[src/rtl/alu_issue_if.sv]
// alu_issue_if: upstream instruction handshake and downstream ALU issue bus for alu_issue.
interface alu_issue_if #(parameter int XLEN = 32);
    logic            valid_i;
    logic            ready_o;
    logic [6:0]      opcode_i;
    logic [2:0]      funct3_i;
    logic            funct7b5_i;
    logic [XLEN-1:0] rs1_data_i;
    logic [XLEN-1:0] rs2_data_i;
    logic [XLEN-1:0] imm_i;
    logic [XLEN-1:0] pc_i;
    logic            flush_i;
    logic            valid_o;
    logic            ready_i;
    logic [3:0]      ALU_OP_o;
    logic [XLEN-1:0] ALU_RS1_o;
    logic [XLEN-1:0] ALU_RS2_o;
    logic            branch_o;
    logic            br_inv_o;
    logic            illegal_o;
    modport slave (
        input  valid_i, opcode_i, funct3_i, funct7b5_i, rs1_data_i, rs2_data_i, imm_i, pc_i,
               flush_i, ready_i,
        output ready_o, valid_o, ALU_OP_o, ALU_RS1_o, ALU_RS2_o, branch_o, br_inv_o, illegal_o
    );
    modport master (
        output valid_i, opcode_i, funct3_i, funct7b5_i, rs1_data_i, rs2_data_i, imm_i, pc_i,
               flush_i, ready_i,
        input  ready_o, valid_o, ALU_OP_o, ALU_RS1_o, ALU_RS2_o, branch_o, br_inv_o, illegal_o
    );
endinterface

[src/rtl/alu_issue.sv]
// alu_issue: registered RV32I issue stage translating opcode/funct into ALU op and operands.
// Define ALU_ISSUE_SKID_EN for a two-entry skid buffer with a registered ready_o.
module alu_issue #(
    parameter int XLEN = 32
) (
    input logic       clk,
    input logic       rst_n,
    alu_issue_if.slave bus
);
    localparam logic [3:0] OP_AND = 4'b0000, OP_OR = 4'b0001, OP_SUM = 4'b0010, OP_SUB = 4'b1010;
    localparam logic [3:0] OP_SLT = 4'b1110, OP_SLTU = 4'b1111, OP_SLL = 4'b0100;
    localparam logic [3:0] OP_SRL = 4'b0101, OP_SRA = 4'b0111, OP_XOR = 4'b1000, OP_EQUAL = 4'b0011;
    localparam logic [6:0] OPC_OP = 7'b0110011, OPC_OPIMM = 7'b0010011, OPC_LUI = 7'b0110111;
    localparam logic [6:0] OPC_AUIPC = 7'b0010111, OPC_JAL = 7'b1101111, OPC_JALR = 7'b1100111;
    localparam logic [6:0] OPC_LOAD = 7'b0000011, OPC_STORE = 7'b0100011, OPC_BRANCH = 7'b1100011;

    typedef struct packed {
        logic [3:0]      op;
        logic [XLEN-1:0] a;
        logic [XLEN-1:0] b;
        logic            branch;
        logic            br_inv;
        logic            illegal;
    } entry_t;

    entry_t     dec, main_d, main_q;
    logic       valid_d, valid_q, legal, shift, accept;
    logic [3:0] arith_op;

    assign shift = bus.funct3_i[1:0] == 2'b01;

    always_comb begin
        arith_op = OP_AND;
        case (bus.funct3_i)
            3'b000: arith_op = bus.funct7b5_i ? OP_SUB : OP_SUM;
            3'b001: arith_op = OP_SLL;
            3'b010: arith_op = OP_SLT;
            3'b011: arith_op = OP_SLTU;
            3'b100: arith_op = OP_XOR;
            3'b101: arith_op = bus.funct7b5_i ? OP_SRA : OP_SRL;
            3'b110: arith_op = OP_OR;
            default: arith_op = OP_AND;
        endcase
    end

    always_comb begin
        dec   = '0;
        legal = 1'b1;
        case (bus.opcode_i)
            OPC_OP: begin
                dec.op = arith_op;
                dec.a  = bus.rs1_data_i;
                dec.b  = shift ? {{(XLEN-5){1'b0}}, bus.rs2_data_i[4:0]} : bus.rs2_data_i;
                legal  = !bus.funct7b5_i || bus.funct3_i inside {3'b000, 3'b101};
            end
            OPC_OPIMM: begin
                dec.op = (bus.funct3_i == 3'b000) ? OP_SUM : arith_op;
                dec.a  = bus.rs1_data_i;
                dec.b  = shift ? {{(XLEN-5){1'b0}}, bus.imm_i[4:0]} : bus.imm_i;
                legal  = !(bus.funct7b5_i && bus.funct3_i == 3'b001);
            end
            OPC_LUI: begin
                dec.op = OP_SUM;
                dec.b  = bus.imm_i;
            end
            OPC_AUIPC: begin
                dec.op = OP_SUM;
                dec.a  = bus.pc_i;
                dec.b  = bus.imm_i;
            end
            OPC_JAL, OPC_JALR: begin
                dec.op = OP_SUM;
                dec.a  = bus.pc_i;
                dec.b  = XLEN'(4);
            end
            OPC_LOAD, OPC_STORE: begin
                dec.op = OP_SUM;
                dec.a  = bus.rs1_data_i;
                dec.b  = bus.imm_i;
            end
            OPC_BRANCH: begin
                // 1xx maps to GE/GEU/SLT/SLTU: bit1 selects unsigned, bit0 inverts to GE
                dec.op     = bus.funct3_i[2] ? {2'b11, !bus.funct3_i[0], bus.funct3_i[1]} : OP_EQUAL;
                dec.a      = bus.rs1_data_i;
                dec.b      = bus.rs2_data_i;
                dec.branch = 1'b1;
                dec.br_inv = bus.funct3_i == 3'b001;
                legal      = bus.funct3_i[2:1] != 2'b01;
            end
            default: legal = 1'b0;
        endcase
        if (!legal) begin
            dec         = '0;
            dec.illegal = 1'b1;
        end
    end

`ifdef ALU_ISSUE_SKID_EN
    entry_t skid_d, skid_q;
    logic   skid_v_d, skid_v_q, load_main;

    assign bus.ready_o = !skid_v_q;
    assign accept      = bus.valid_i && !skid_v_q;
    assign load_main   = !valid_q || bus.ready_i;

    always_comb begin
        main_d   = main_q;
        skid_d   = skid_q;
        valid_d  = valid_q;
        skid_v_d = skid_v_q;
        if (bus.flush_i) begin
            valid_d  = 1'b0;
            skid_v_d = 1'b0;
        end else if (load_main) begin
            main_d   = skid_v_q ? skid_q : (accept ? dec : main_q);
            valid_d  = skid_v_q || accept;
            skid_v_d = 1'b0;
        end else if (accept) begin
            skid_d   = dec;
            skid_v_d = 1'b1;
        end
    end

    always_ff @(posedge clk or negedge rst_n) begin
        if (!rst_n) begin
            skid_q   <= '0;
            skid_v_q <= 1'b0;
        end else begin
            skid_q   <= skid_d;
            skid_v_q <= skid_v_d;
        end
    end
`else
    assign bus.ready_o = !valid_q || bus.ready_i;
    assign accept      = bus.valid_i && bus.ready_o;

    always_comb begin
        main_d  = accept ? dec : main_q;
        valid_d = bus.flush_i ? 1'b0 : (accept ? 1'b1 : (valid_q && !bus.ready_i));
    end
`endif

    always_ff @(posedge clk or negedge rst_n) begin
        if (!rst_n) begin
            main_q  <= '0;
            valid_q <= 1'b0;
        end else begin
            main_q  <= main_d;
            valid_q <= valid_d;
        end
    end

    assign bus.valid_o   = valid_q;
    assign bus.ALU_OP_o  = main_q.op;
    assign bus.ALU_RS1_o = main_q.a;
    assign bus.ALU_RS2_o = main_q.b;
    assign bus.branch_o  = main_q.branch;
    assign bus.br_inv_o  = main_q.br_inv;
    assign bus.illegal_o = main_q.illegal;
endmodule

[src/flat_wrapper.sv]
// flat-port wrapper written by rule: the top's interface ports become plain ports
module alu_issue_flat 
#(
    parameter int XLEN = 32
)
  (clk, rst_n, bus_valid_i, bus_opcode_i, bus_funct3_i, bus_funct7b5_i, bus_rs1_data_i, bus_rs2_data_i, bus_imm_i, bus_pc_i, bus_flush_i, bus_ready_i, bus_ready_o, bus_valid_o, bus_ALU_OP_o, bus_ALU_RS1_o, bus_ALU_RS2_o, bus_branch_o, bus_br_inv_o, bus_illegal_o);
  alu_issue_if #(.XLEN(XLEN)) bus_i ();
  input logic clk;
  input logic rst_n;
  input wire logic [$bits(bus_i.valid_i)-1:0] bus_valid_i;
  input wire logic [$bits(bus_i.opcode_i)-1:0] bus_opcode_i;
  input wire logic [$bits(bus_i.funct3_i)-1:0] bus_funct3_i;
  input wire logic [$bits(bus_i.funct7b5_i)-1:0] bus_funct7b5_i;
  input wire logic [$bits(bus_i.rs1_data_i)-1:0] bus_rs1_data_i;
  input wire logic [$bits(bus_i.rs2_data_i)-1:0] bus_rs2_data_i;
  input wire logic [$bits(bus_i.imm_i)-1:0] bus_imm_i;
  input wire logic [$bits(bus_i.pc_i)-1:0] bus_pc_i;
  input wire logic [$bits(bus_i.flush_i)-1:0] bus_flush_i;
  input wire logic [$bits(bus_i.ready_i)-1:0] bus_ready_i;
  output wire logic [$bits(bus_i.ready_o)-1:0] bus_ready_o;
  output wire logic [$bits(bus_i.valid_o)-1:0] bus_valid_o;
  output wire logic [$bits(bus_i.ALU_OP_o)-1:0] bus_ALU_OP_o;
  output wire logic [$bits(bus_i.ALU_RS1_o)-1:0] bus_ALU_RS1_o;
  output wire logic [$bits(bus_i.ALU_RS2_o)-1:0] bus_ALU_RS2_o;
  output wire logic [$bits(bus_i.branch_o)-1:0] bus_branch_o;
  output wire logic [$bits(bus_i.br_inv_o)-1:0] bus_br_inv_o;
  output wire logic [$bits(bus_i.illegal_o)-1:0] bus_illegal_o;
  assign bus_i.valid_i = bus_valid_i;
  assign bus_i.opcode_i = bus_opcode_i;
  assign bus_i.funct3_i = bus_funct3_i;
  assign bus_i.funct7b5_i = bus_funct7b5_i;
  assign bus_i.rs1_data_i = bus_rs1_data_i;
  assign bus_i.rs2_data_i = bus_rs2_data_i;
  assign bus_i.imm_i = bus_imm_i;
  assign bus_i.pc_i = bus_pc_i;
  assign bus_i.flush_i = bus_flush_i;
  assign bus_i.ready_i = bus_ready_i;
  assign bus_ready_o = bus_i.ready_o;
  assign bus_valid_o = bus_i.valid_o;
  assign bus_ALU_OP_o = bus_i.ALU_OP_o;
  assign bus_ALU_RS1_o = bus_i.ALU_RS1_o;
  assign bus_ALU_RS2_o = bus_i.ALU_RS2_o;
  assign bus_branch_o = bus_i.branch_o;
  assign bus_br_inv_o = bus_i.br_inv_o;
  assign bus_illegal_o = bus_i.illegal_o;
  alu_issue #(.XLEN(XLEN)) u_core (.clk(clk), .rst_n(rst_n), .bus(bus_i));
endmodule
[config.mk]
export PLATFORM = ihp-sg13g2
export DESIGN_NAME = alu_issue_flat
export DESIGN_NICKNAME = d
export VERILOG_FILES = /design/src/rtl/alu_issue_if.sv /design/src/rtl/alu_issue.sv /design/src/flat_wrapper.sv
export SDC_FILE = /design/constraint.sdc
export NUM_CORES = 1
export LEC_CHECK = 0
export ABC_CLOCK_PERIOD_IN_PS = 3000
export BUFFER_PORTS_ARGS = -buffer_cell sg13g2_buf_4
export CAP_MARGIN = 25
export CORE_MARGIN = 35
export CORE_UTILIZATION = 30
export DETAILED_ROUTE_END_ITERATION = 12
export PLACE_DENSITY = 0.61
export RECOVER_POWER = 25
export SYNTH_ARGS = -nofsm -noshare
export SYNTH_HDL_FRONTEND = slang
export SYNTH_SLANG_ARGS = --single-unit
[constraint.sdc]
create_clock -name clk -period 3 [get_ports clk]
set_input_delay 0.6 -clock clk [delete_from_list [all_inputs] [get_ports clk]]
set_output_delay 0.6 -clock clk [all_outputs]
set_load 0.01 [all_outputs]
==> results.json <==
{
  "start_kind": "input pin",
  "swShare_pct": 16.5,
  "endpoint_kind": "register",
  "p_sw_w": 0.000448,
  "clockBufferDepth": 2,
  "finalCriticalPeriod_ns": 2.13,
  "antenna_found_initial": 0,
  "die_x_um": 226,
  "grt_pass1_vias": 4633,
  "final_common_cell": "buf_4",
  "r2r_slack_ns": 1.56,
  "wire_per_inst_um": 37.4,
  "dp_hpwl_um": 23000,
  "syn_nets": 594,
  "antenna_left": 0,
  "cts_made_buffers": 17,
  "cts_sinks": 72,
  "io_pins": 217,
  "cts_tree": "done",
  "synth_area_per_cell_um2": 16.3,
  "irDropWorstVdd_mv": 1.69,
  "yosys_register_bits": 72,
  "cts.clk_slew.worst_paths_ns": 0.03,
  "final_area_um2": 11300,
  "tns_ns": 0,
  "tap_cells": 0,
  "wl_um": 26500,
  "p_clk_share_pct": 42.0,
  "layout-drive-gt1-share_pct": 33.9,
  "drv_cap": 0,
  "post-route-period-util_pct": 70.9,
  "num_rows": 40,
  "post_cts_resize_count": 0,
  "synth_comb_area_leader": "compound AO/OA/AOI/OAI gates",
  "cts_setup_buffers": 0,
  "clock-skew-final_ns": 0.00177,
  "first_iter_violations": 236,
  "power_density_nw_per_um2": 240,
  "die_y_um": 226,
  "min_delay_path_depth": 2,
  "relSlewSlack_pct": 77.8,
  "synth_xor_area_share_pct": 0.198,
  "tightest_slew_ns": 0.556,
  "worst-path-max-fanout": 8,
  "ys.flop_type": "dfrbpq_1",
  "initial_core_util_pct": 31.0,
  "rr_worst_depth": 7,
  "cts_hold_buf": 0,
  "clock_latency_ns": 0.29,
  "grt-ovfl-total": 0,
  "netlist_area_um2": 7320,
  "drv_fanout": 1,
  "leakagePower_nw": 860,
  "first_pass_iters": 4,
  "root_buffer": "buf_8",
  "clock.fmax_mhz": 470,
  "status": "complete, but fails checks",
  "synthCells": 450,
  "htree_levels": 4,
  "synthMuxAreaShare_pct": 0,
  "min_path_type": "reg2reg",
  "drv_slew": 0,
  "ys_seq_area_share_pct": 48.2,
  "grt_usage_pct": 6.74,
  "gp_congestion": 0.579,
  "yosysUniqueCellTypes": 27,
  "setup_viol": 0,
  "synthSimpleGateAreaFrac_pct": 18.1,
  "final_cell_mix": "215 x buf_4, 72 x dfrbpq_1, 67 x nand3_1, 65 x buf_1",
  "violations": "max-fanout violations",
  "yosysWarnings": 1,
  "vias_per_cell": 6.19,
  "syn_to_final_growth_pct": 53.6,
  "crit_required_ns": 3.17,
  "die_area_um2": 51200,
  "p_int_w": 0.00226,
  "n_antenna_cell": 0,
  "drc": 0,
  "nets": 846,
  "critical_path_class": "in2reg",
  "vias": 4385,
  "portBuffers": 216,
  "grt_setup_unrepaired": "false",
  "hold_violations": 0,
  "p_comb_share_pct": 9.1,
  "coreArea_um2": 23600,
  "arrival_ns": 2.30,
  "synth_compound_area_share_pct": 23.9,
  "place_area_um2": 10500,
  "seqPwrFrac_pct": 49.0,
  "grt_pass1_wl_um": 37400,
  "grt_start_max_net_pins": 17
}
==> state kept, by name (all words and copies together), names as in the netlist <==
register,flops
u_core.bus.ALU_RS1_o,32
u_core.bus.ALU_RS2_o,32
u_core.bus.ALU_OP_o,4
u_core.bus.br_inv_o,1
u_core.bus.branch_o,1
u_core.bus.illegal_o,1
u_core.bus.valid_o,1
==> layer usage <==
metal | vias up | global-route usage, % | wire [um] | share of wire [%]
Metal5 | - | 0 | 0 | 0
Metal4 | 0 | 0.367 | 727 | 2.7
Metal3 | 108 | 10.5 | 11400 | 43
Metal2 | 2062 | 16.7 | 14400 | 54
Metal1 | 2215 | - | - | -
==> per-stage QoR <==
stage / instances / worst slack [ns] / total power (W) / hold WS [ns] / util [%]
4_1_cts: 708 / 0.918 / 0.00273 / 0.310 / 47.7
2_1_floorplan: 450 / 1.39 / 0.00142 / 0.301 / -
5_1_grt: 708 / 0.753 / 0.00279 / 0.323 / 47.7
3_3_place_gp: 683 / 0.719 / 0.00158 / 0.299 / 44.4
3_5_place_dp: 683 / 0.608 / 0.00158 / 0.302 / 44.4
6_report: 708 / 0.873 / 0.00271 / 0.308 / 47.7
==> path summary, 6_finish.rpt <==
path	from	to
worst max register to register	u_core.bus.valid_o$_DFF_PN0_	u_core.bus.ALU_RS2_o[6]$_DFFE_PN0P_
worst max-delay path	bus_opcode_i[2]	u_core.bus.ALU_RS1_o[2]$_DFFE_PN0P_
max in group asynchronous	rst_n	u_core.bus.valid_o$_DFF_PN0_
worst min register to register	u_core.bus.ALU_OP_o[1]$_DFFE_PN0P_	u_core.bus.ALU_OP_o[1]$_DFFE_PN0P_
worst min-delay path	u_core.bus.ALU_OP_o[1]$_DFFE_PN0P_	u_core.bus.ALU_OP_o[1]$_DFFE_PN0P_
min in group asynchronous	rst_n	u_core.bus.ALU_RS2_o[13]$_DFFE_PN0P_
==> worst max-delay path: stages <==
cell	delay (ns)
buf_4	0.06
nand3b_1	0.27
nor3_2	0.27
nand3_1	0.28
buf_1	0.21
buf_4	0.13
buf_1	0.16
a221oi_1	0.20
a21o_1	0.12
==> cells by family after synthesis <==
group,after synthesis
compound gates,147
buf+inv,87
xor+xnor,1
simple gates,143
flops,72
==> synth_stat cells, types with 4 or more instances <==
cell type | n | share of area (%)
a21o_1 | 38 | 6.6
nor2_1 | 10 | 0.99
a21oi_1 | 31 | 3.8
nand3_1 | 67 | 8.3
buf_4 | 5 | 0.99
buf_1 | 27 | 2.7
nand2_1 | 6 | 0.59
dfrbpq_1 | 72 | 48
buf_2 | 17 | 2.1
o21ai_1 | 8 | 0.99
nor3_1 | 8 | 0.99
nand2b_1 | 6 | 0.74
a221oi_1 | 42 | 8.3
a22oi_1 | 28 | 4.1
buf_8 | 4 | 1.3
inv_1 | 34 | 2.5
or2_1 | 28 | 3.5
==> power groups by stage <==
stage               clock network [W]  registers [W]  logic [W]
floorplan                           0        0.00134  0.0000802
global placement                    0        0.00134   0.000243
detailed placement                  0        0.00134   0.000247
CTS                           0.00116        0.00132   0.000248
global route                  0.00120        0.00133   0.000266
finish                        0.00114        0.00132   0.000245
==> layout make-up <==
cell class / instances / area [um2]
sequential: 72 / 3530
fill: 1410 / 12300
clock buffer: 17 / 749
clock inverter: 8 / 43.5
multi-input combinational: 291 / 3090
inverter: 34 / 185
timing repair buffer: 286 / 3650
Note: power is estimated with default switching activity, not from simulation.
